$ cat config.mk
export PLATFORM = asap7
export DESIGN_NAME = fft_seq_ctrl
export DESIGN_NICKNAME = d
export VERILOG_FILES = /design/src/rtl/fft_pkg.sv /design/src/rtl/fft_seq_delay.sv /design/src/rtl/fft_seq_ctrl.sv
export SDC_FILE = /design/constraint.sdc
export NUM_CORES = 1
export LEC_CHECK = 0
export ABC_AREA = 0
export BUFFER_PORTS_ARGS = -buffer_cell BUFx2_ASAP7_75t_R
export CORE_MARGIN = 0.75
export CORE_UTILIZATION = 40
export CORNER = BC
export DETAILED_ROUTE_END_ITERATION = 16
export HOLD_SLACK_MARGIN = 6.0
export PLACE_DENSITY_LB_ADDON = 0.05
export SLEW_MARGIN = 40
export SYNTH_ARGS = -nofsm -noshare
export SYNTH_HDL_FRONTEND = slang
export SYNTH_SLANG_ARGS = --single-unit
$ cat constraint.sdc
# times in ps, capacitances in fF
create_clock -name i_clk -period 298 [get_ports i_clk]
set_input_delay 74.5 -clock i_clk [delete_from_list [all_inputs] [get_ports i_clk]]
set_output_delay 74.5 -clock i_clk [all_outputs]
set_load 10 [all_outputs]
$ cat src/rtl/fft_pkg.sv
// Shared definitions for the FFT sequencer: integer log2 helper,
// the fixed AGU latency and the controller state encoding.
package fft_pkg;

    // The address generation unit takes this many cycles to turn (stage, pair) into addresses.
    localparam int AGU_LATENCY = 2;

    typedef enum logic [2:0] {
        ST_IDLE  = 3'd0,
        ST_RUN   = 3'd1,
        ST_DRAIN = 3'd2,
        ST_FLUSH = 3'd3,
        ST_DONE  = 3'd4
    } fft_state_e;

    // Smallest r with 2**r >= n.
    function automatic int fft_log2(input int n);
        int r;
        r = 0;
        for (int i = 0; i < 31; i++) begin
            if ((32'sd1 <<< i) < n) r = i + 1;
        end
        return r;
    endfunction

endpackage

$ cat src/rtl/fft_seq_delay.sv
// Fixed-depth shift register carrying a valid bit and a payload.
// Depth is at least 1; every stage clears on reset so nothing
// in flight survives an abort.
module fft_seq_delay #(
    parameter int WIDTH = 1,
    parameter int DEPTH = 1
) (
    input  logic             i_clk,
    input  logic             i_rst,
    input  logic             i_valid,
    input  logic [WIDTH-1:0] i_data,
    output logic             o_valid,
    output logic [WIDTH-1:0] o_data
);

    logic [DEPTH-1:0]            r_valid;
    logic [DEPTH-1:0][WIDTH-1:0] r_data;

    // Shift valid and payload one stage per clock.
    always_ff @(posedge i_clk or posedge i_rst) begin
        if (i_rst) begin
            r_valid <= '0;
            r_data  <= '0;
        end else begin
            r_valid[0] <= i_valid;
            r_data[0]  <= i_data;
            for (int i = 1; i < DEPTH; i++) begin
                r_valid[i] <= r_valid[i-1];
                r_data[i]  <= r_data[i-1];
            end
        end
    end

    assign o_valid = r_valid[DEPTH-1];
    assign o_data  = r_data[DEPTH-1];

endmodule

$ cat src/rtl/fft_seq_ctrl.sv
// Sequencer for the in-place radix-2 FFT datapath.
// Walks every (stage, pair_id), aligns read strobes with the AGU output
// and produces delayed write-back strobes/addresses after the butterfly.
// Optional macro FFT_SEQ_STAGE_GAP_EN: drain the pipeline between stages
// so a single-port in-place memory never sees read-after-write hazards.
//
// state    | meaning
// ---------+----------------------------------------------------------
// ST_IDLE  | waiting for start
// ST_RUN   | one (stage, pair) issue per cycle
// ST_DRAIN | between stages, wait for in-flight = 0 (gap build only)
// ST_FLUSH | all issued, wait for the last write-back
// ST_DONE  | one-cycle done pulse, then back to idle
module fft_seq_ctrl
    import fft_pkg::*;
#(
    parameter int N            = 8,
    parameter int BFLY_LATENCY = 3
) (
    input  logic                     i_clk,
    input  logic                     i_rst,
    input  logic                     i_start,
    output logic                     o_busy,
    output logic                     o_done,
    output logic [fft_log2(N)-1:0]   o_stage,
    output logic [fft_log2(N)-2:0]   o_pair_id,
    input  logic [fft_log2(N)-1:0]   i_agu_addr1,
    input  logic [fft_log2(N)-1:0]   i_agu_addr2,
    output logic                     o_rd_en,
    output logic [fft_log2(N)-2:0]   o_tw_addr,
    output logic                     o_wr_en,
    output logic [fft_log2(N)-1:0]   o_wr_addr1,
    output logic [fft_log2(N)-1:0]   o_wr_addr2
);

    localparam int LOG2N  = fft_log2(N);
    localparam int PAIR_W = LOG2N - 1;
    localparam int CNT_W  = $clog2(AGU_LATENCY + BFLY_LATENCY + 1);

    localparam logic [LOG2N-1:0]  LAST_STAGE = LOG2N'(LOG2N - 1);
    localparam logic [PAIR_W-1:0] LAST_PAIR  = PAIR_W'(N / 2 - 1);

    fft_state_e          r_state;
    logic [LOG2N-1:0]    r_stage;
    logic [PAIR_W-1:0]   r_pair;
    logic [CNT_W-1:0]    r_inflight;

    logic                w_issue;
    logic                w_last_pair;
    logic                w_last_stage;
    logic                w_drained;
    logic [CNT_W-1:0]    w_inflight_nxt;
    logic [LOG2N-1:0]    w_tw_shift;
    logic [PAIR_W-1:0]   w_tw;
    logic                w_rd_en;
    logic                w_wr_en;
    logic [2*LOG2N-1:0]  w_wr_addrs;

    assign w_issue      = (r_state == ST_RUN);
    assign w_last_pair  = (r_pair == LAST_PAIR);
    assign w_last_stage = (r_stage == LAST_STAGE);
    // Looking at the next count lets FLUSH/DRAIN leave in the same cycle as the final wr_en.
    assign w_drained    = (w_inflight_nxt == '0);

    // Twiddle index: pair_id with its low (LOG2N-1-stage) bits cleared.
    always_comb begin
        w_tw_shift = LOG2N'(PAIR_W) - r_stage;
        w_tw       = r_pair & ({PAIR_W{1'b1}} << w_tw_shift);
    end

    // Next in-flight count: +1 per issue, -1 per write-back.
    always_comb begin
        w_inflight_nxt = r_inflight;
        if (w_issue && !w_wr_en) begin
            w_inflight_nxt = r_inflight + CNT_W'(1);
        end else if (!w_issue && w_wr_en) begin
            w_inflight_nxt = r_inflight - CNT_W'(1);
        end
    end

    // In-flight counter register.
    always_ff @(posedge i_clk or posedge i_rst) begin
        if (i_rst) r_inflight <= '0;
        else       r_inflight <= w_inflight_nxt;
    end

    // Sequencing FSM; stage/pair only move on an issue or a new transform.
    always_ff @(posedge i_clk or posedge i_rst) begin
        if (i_rst) begin
            r_state <= ST_IDLE;
            r_stage <= '0;
            r_pair  <= '0;
        end else begin
            case (r_state)
                ST_IDLE: begin
                    if (i_start) begin
                        r_state <= ST_RUN;
                        r_stage <= '0;
                        r_pair  <= '0;
                    end
                end
                ST_RUN: begin
                    if (w_last_pair) begin
                        if (w_last_stage) begin
                            r_state <= ST_FLUSH;
                        end else begin
`ifdef FFT_SEQ_STAGE_GAP_EN
                            r_state <= ST_DRAIN;
`else
                            r_stage <= r_stage + LOG2N'(1);
                            r_pair  <= '0;
`endif
                        end
                    end else begin
                        r_pair <= r_pair + PAIR_W'(1);
                    end
                end
`ifdef FFT_SEQ_STAGE_GAP_EN
                ST_DRAIN: begin
                    if (w_drained) begin
                        r_state <= ST_RUN;
                        r_stage <= r_stage + LOG2N'(1);
                        r_pair  <= '0;
                    end
                end
`endif
                ST_FLUSH: begin
                    if (w_drained) r_state <= ST_DONE;
                end
                ST_DONE: begin
                    r_state <= ST_IDLE;
                end
                default: begin
                    r_state <= ST_IDLE;
                end
            endcase
        end
    end

    fft_seq_delay #(
        .WIDTH (PAIR_W),
        .DEPTH (AGU_LATENCY)
    ) u_rd_dly (
        .i_clk   (i_clk),
        .i_rst   (i_rst),
        .i_valid (w_issue),
        .i_data  (w_tw),
        .o_valid (w_rd_en),
        .o_data  (o_tw_addr)
    );

    fft_seq_delay #(
        .WIDTH (2 * LOG2N),
        .DEPTH (BFLY_LATENCY)
    ) u_wr_dly (
        .i_clk   (i_clk),
        .i_rst   (i_rst),
        .i_valid (w_rd_en),
        .i_data  ({i_agu_addr1, i_agu_addr2}),
        .o_valid (w_wr_en),
        .o_data  (w_wr_addrs)
    );

    assign o_busy     = (r_state == ST_RUN) || (r_state == ST_DRAIN) || (r_state == ST_FLUSH);
    assign o_done     = (r_state == ST_DONE);
    assign o_stage    = r_stage;
    assign o_pair_id  = r_pair;
    assign o_rd_en    = w_rd_en;
    assign o_wr_en    = w_wr_en;
    assign o_wr_addr1 = w_wr_addrs[2*LOG2N-1:LOG2N];
    assign o_wr_addr2 = w_wr_addrs[LOG2N-1:0];

endmodule

==> results of run 1 <==
[state kept, by name, summed over array words and instances, names as in the netlist]
signal / cells
u_wr_dly.r_data: 12
r_inflight: 3
r_state: 3
u_rd_dly.r_data: 2
u_rd_dly.r_valid: 2
u_wr_dly.r_valid: 3
u_rd_dly.o_data: 2
o_stage: 3
o_pair_id: 2
u_wr_dly.o_data: 6
[worst register-to-register path: stages, from the launching register on]
cell and delay, ps:
DFFASRHQNx1 78, INVx4 15, NAND2x2 21, INVx5 10
XNOR2x1 20, AO221x1 25, NAND2x1 10
[worst paths after layout]
| check | to | slack [ps] |
|---|---|---|
| min in group asynchronous | u_wr_dly.r_data[10] | 56 |
| max in group asynchronous | u_wr_dly.r_valid[2] | 175 |
| worst min-delay path | u_wr_dly.o_data[2] | 31 |
| worst max-delay path | o_done | 53 |
| worst min register to register | u_wr_dly.o_data[2] | 31 |
| worst max register to register | r_state[1] | 110 |
[power by group through the flow]
stage          clock [mW]  combinational [mW]  sequential (mW)
6_report            0.106               0.362            0.287
5_1_grt             0.115               0.378            0.291
4_1_cts             0.108               0.364            0.287
3_5_place_dp            0               0.363            0.293
3_3_place_gp            0               0.361            0.291
2_1_floorplan           0               0.330            0.281
[kinds of logic after synthesis]
logic type             count (synthesis)  synth area share (%)
flip-flops                            38                  63.7
AO/OA/AOI/OAI                         20                  9.86
XOR/XNOR                               4                  2.90
other                                  1                 0.193
buffers and inverters                 48                  11.3
AND/OR/NAND/NOR                       29                  12.0
[placed cells by master (no fill, tap or decap), drive strengths merged]
| cell | instances |
|---|---|
| AOI22 | 1 |
| OR5 | 1 |
| AO21 | 7 |
| INV | 41 |
| AND4 | 1 |
| AO22 | 1 |
| OAI21 | 2 |
| AOI21 | 1 |
| NAND2 | 4 |
| AND2 | 8 |
| NOR2 | 4 |
| BUF | 32 |
| OR3 | 3 |
| AO32 | 2 |
| XNOR2 | 4 |
| AND3 | 6 |
| OR2 | 1 |
| DFFASRHQN | 38 |
| OR4 | 1 |
| OA21 | 1 |
| TIEHI | 38 |
| OA211 | 3 |
| AO221 | 2 |
[final cells by class]
type | instances | area (um^2) | share of cell area (%)
sequential | 38 | 14.4 | 52.1
inverter | 39 | 1.84 | 6.64
clock buffer | 6 | 0.539 | 1.95
tap | 54 | 1.57 | 5.69
timing repair buffer | 26 | 1.91 | 6.90
multi-input combinational | 53 | 5.60 | 20.2
tie | 38 | 1.66 | 6.01
clock inverter | 2 | 0.146 | 0.527
[metal layers]
metal / GRT usage (%) / vias to the layer above / part of all wire, %
M1: - / 501 / -
M3: 11.4 / 50 / 53
M4: 1.83 / 26 / 5.9
M5: 2.95 / 0 / 4.9
M7: 0 / - / 0
M2: 10.4 / 717 / 36
M6: 0 / 0 / 0
==> flow_metrics.tcl, run 1 <==
set metrics [dict create \
    outcome "finished clean" \
    synth.top_cell.area_share_pct 63.7 \
    clock_sinks 38 \
    port_buffers 25 \
    startpoint_type "register" \
    power_leakage_nw 11.7 \
    hold_viol 0 \
    crit_buf_inv 1 \
    cts_max_level 2 \
    dp_cells 248 \
    design_area_um2 27.7 \
    clock_skew_ps 3.57 \
    die_w_um 9.02 \
    clk_latency_ps 39 \
    place_congestion 0.494 \
    clockPowerShare_pct 14.0 \
    post-route-period-util_pct 82.3 \
    ctsHoldBuffers 0 \
    rsz0062_at_grt "no" \
    cp-startpoint "r_state[0]" \
    wl_per_cell_um 1.19 \
    cp.required_ps 224 \
    design_power_total_mw 0.755 \
    wl_m3_um 162 \
    period_needed_ps 245 \
    ir_drop_v 0.00511 \
    crit_path_top_delay_cell "DFFASRHQNx1" \
    path_clk_slew_ps 27 \
    finalMaxSlewViolations 0 \
    fin_cells 256 \
    hold_start "u_wr_dly.r_data[8]" \
    slowest_delay_ps 78 \
    arrival_ps 171 \
    fp.dieH_um 9.02 \
    synth_commonest_cells "DFFASRHQNx1, INVx1, BUFx2, AND2x2, AO21x1" \
    endpoint_kind "primary output" \
    yosys.cell_count.top_type "DFFASRHQNx1" \
    syn-cell-area_um2 22.6 \
    power.density_mw_per_mm2 27300 \
    grt_usage_pct 5.43 \
    reg2regPathDepth 6 \
    dieArea_um2 81.3 \
    drc 0 \
    syn_inst 140 \
    cts_root_buf "BUFx2" \
    r2r-start "r_state[0]" \
    cp_top_family "flip-flops" \
    max_freq_mhz 4080 \
    hold_path_depth 1 \
    m2_length_um 110 \
    seqPwrFrac_pct 38.0 \
    cts_tree "built" \
    routed-via-count 1294 \
    synth.avg_cell_area_um2 0.162 \
    holdWs_ps 31.2 \
    cts_setup_buffers 0 \
    synth_seq_cells 38 \
    diodes 0 \
    drt-total-wl_um 305 \
    routed_via_density 5.05 \
    worstPathCellList "AND3x1, BUFx2" \
    nFillCells 311 \
    synthDistinctLibCells 31 \
    synth_ff_type "DFFASRHQNx1" \
    maxCapViolCount 0 \
    grt_max_degree 22 \
    grt_pass1_vias 1276 \
    yosysWarnings 1 \
    power.internal_mw 0.430 \
    setup_ws_ps 52.8 \
    hpwl_um 235 \
    synthArstFlopShare_pct 100 \
    antenna_left 0 \
    p_comb_share_pct 48.0 \
    slew-limit-headroom_pct 66.2 \
    core_um2 54.7 \
    sw_frac_of_total_pct 43.0 \
    overflow 0 \
    worst_pin_slew_ps 108 \
    grt_pass1_wl_um 527 \
    synth_largest_area_cell "DFFASRHQNx1" \
    wl_m4_um 18 \
    pre_cts_slack_ps 98.6 \
    tns_ps 0 \
    critPathKind "register to primary output" \
    cts_resized 0 \
    switchingPower_mw 0.325 \
    rows 27 \
    start_util_pct 41.3 \
    postPlaceCellArea_um2 27.0 \
    fin_util_pct 50.6 \
    ys_top_cells_by_area "DFFASRHQNx1, INVx1, AND2x2" \
    drt-initial-drc-count 28 \
    yosysSeqAreaShare_pct 63.7 \
    numCtsBuffers 5 \
    cts_buffer_depth 2 \
    layout-drive-gt1-share_pct 27.7 \
    first_pass_iters 2 \
    hold_path.class "register to register" \
    nets 210 \
    setup_viol 0 \
    syn2layout_area_growth_pct 22.4 \
    cp.depth 2 \
    path_max_fanout 10 \
    num_io_pins 26 \
]
Note: power is estimated with default switching activity, not from simulation.
==> run 2, diff against run 1 <==
==> constraint.sdc (replaced) <==
# times in ps, capacitances in fF
create_clock -name i_clk -period 200 [get_ports i_clk]
set_input_delay 50 -clock i_clk [delete_from_list [all_inputs] [get_ports i_clk]]
set_output_delay 50 -clock i_clk [all_outputs]
set_load 10 [all_outputs]
==> run 2 against run 1 <==
Compared with the run above:
- sequential power grew 41%
- cell area grew 5.1%
- non-clock buffer count grew 17
- final cell count grew 6.3%
- routed wire length grew 7.5%
- utilization grew 2.6 points
- register-to-register slack lost 89 ps
- combinational power grew 70%
- flip-flop and latch count is the same
- critical endpoint unchanged
==> flow_metrics.tcl, run 2 (synthesized netlist as in run 1, its figures left out) <==
set metrics [dict create \
    nFillCells 303 \
    place_congestion 0.504 \
    tns_ps 0 \
    syn2layout_area_growth_pct 28.6 \
    post-route-period-util_pct 96.2 \
    grt_max_degree 39 \
    maxCapViolCount 0 \
    num_io_pins 26 \
    endpoint_kind "primary output" \
    hold_start "i_agu_addr2[2]" \
    power_leakage_nw 13.0 \
    rsz0062_at_grt "no" \
    path_max_fanout 5 \
    layout-drive-gt1-share_pct 33.5 \
    antenna_left 0 \
    r2r-start "r_state[2]" \
    critPathKind "register to primary output" \
    setup_viol 0 \
    rows 27 \
    grt_pass1_wl_um 528 \
    max_freq_mhz 5200 \
    cts_root_buf "BUFx2" \
    clk_latency_ps 38 \
    overflow 0 \
    first_pass_iters 2 \
    design_area_um2 29.1 \
    worst_pin_slew_ps 87.9 \
    arrival_ps 142 \
    routed_via_density 5.03 \
    grt_pass1_vias 1262 \
    routed-via-count 1368 \
    dp_cells 250 \
    drc 0 \
    fp.dieH_um 9.02 \
    diodes 0 \
    outcome "finished clean" \
    grt_usage_pct 5.32 \
    pre_cts_slack_ps 28.1 \
    power.density_mw_per_mm2 40200 \
    clock_sinks 38 \
    fin_cells 272 \
    top_register "u_wr_dly.r_data" \
    setup_ws_ps 7.54 \
    cp.required_ps 150 \
    period_needed_ps 192 \
    cp-startpoint "r_state[1]" \
    startpoint_type "register" \
    core_um2 54.7 \
    wl_per_cell_um 1.21 \
    die_w_um 9.02 \
    finalMaxSlewViolations 0 \
    largest_register_ffs 12 \
    nets 227 \
    hold_path.class "input port to register" \
    path_clk_slew_ps 25 \
    cts_max_level 2 \
    drt-initial-drc-count 20 \
    hold_viol 0 \
    hpwl_um 233 \
    postPlaceCellArea_um2 27.2 \
    cts_buffer_depth 2 \
    start_util_pct 41.3 \
    cts_tree "built" \
    slew-limit-headroom_pct 72.5 \
    layout_common_cells "DFFASRHQNx1, TIEHIx1, BUFx2, INVx1, BUFx3" \
    fin_util_pct 53.2 \
    ir_drop_v 0.00710 \
    port_buffers 25 \
    drt-total-wl_um 328 \
    numCtsBuffers 5 \
    hold_path_depth 2 \
    dieArea_um2 81.3 \
    clock_skew_ps 3.40 \
    reg2regPathDepth 7 \
]
[run 2: worst max-delay path: stages (launching register included)]
cell	delay, ps
DFFASRHQNx1	46
BUFx3	19
AND3x1	21
BUFx6f	17
[run 2: final cells by class]
| class | count | area, um^2 | area share, % |
|---|---|---|---|
| clock inverter | 1 | 0.0729 | 0.251 |
| clock buffer | 6 | 0.539 | 1.85 |
| multi-input combinational | 53 | 5.60 | 19.2 |
| tap | 54 | 1.57 | 5.41 |
| timing repair buffer | 43 | 3.38 | 11.6 |
| tie | 38 | 1.66 | 5.71 |
| inverter | 39 | 1.85 | 6.37 |
| sequential | 38 | 14.4 | 49.5 |
[run 2: per-stage QoR]
stage,power (mW),hold slack (ps)
floorplan,0.910,30.8
global placement,0.978,30.9
detailed placement,0.984,31.1
CTS,1.14,6.87
global route,1.21,15.9
finish,1.17,19.9
[run 2: power breakdown]
part           total, mW  internal [mW]  switching (mW)  leakage (nW)
Sequential         0.406          0.349          0.0563          4.47
Combinational      0.614          0.269           0.345          8.09
Clock              0.149         0.0590          0.0904         0.419
Total               1.17          0.677           0.492          13.0
[run 2: per-layer routing]
layer	vias up	routed length (um)	track usage, %
M1	535	-	-
M2	754	120	10.4
M3	60	171	10.9
M4	19	23	2.35
M5	0	14	2.51
M6	0	0	0
M7	-	0	0
[run 2: worst paths after layout]
| check | end | slack (ps) |
|---|---|---|
| max | o_done | 8 |
| min | u_wr_dly.r_data[2] | 20 |
| max reg2reg | r_state[1] | 21 |
| min reg2reg | u_wr_dly.o_data[4] | 29 |
| max in group asynchronous | r_state[2] | 142 |
| min in group asynchronous | u_wr_dly.o_data[2] | 33 |
[run 2: timing repair]
| action | CTS | global route |
|---|---|---|
| endpoints found under the setup margin | 2 | 5 |
| endpoints found under the hold margin | 0 | 6 |
| gates cloned | 0 | 0 |
| resized for setup | 1 | 3 |
| hold buffers | 0 | 6 |
| setup buffers | 2 | 7 |
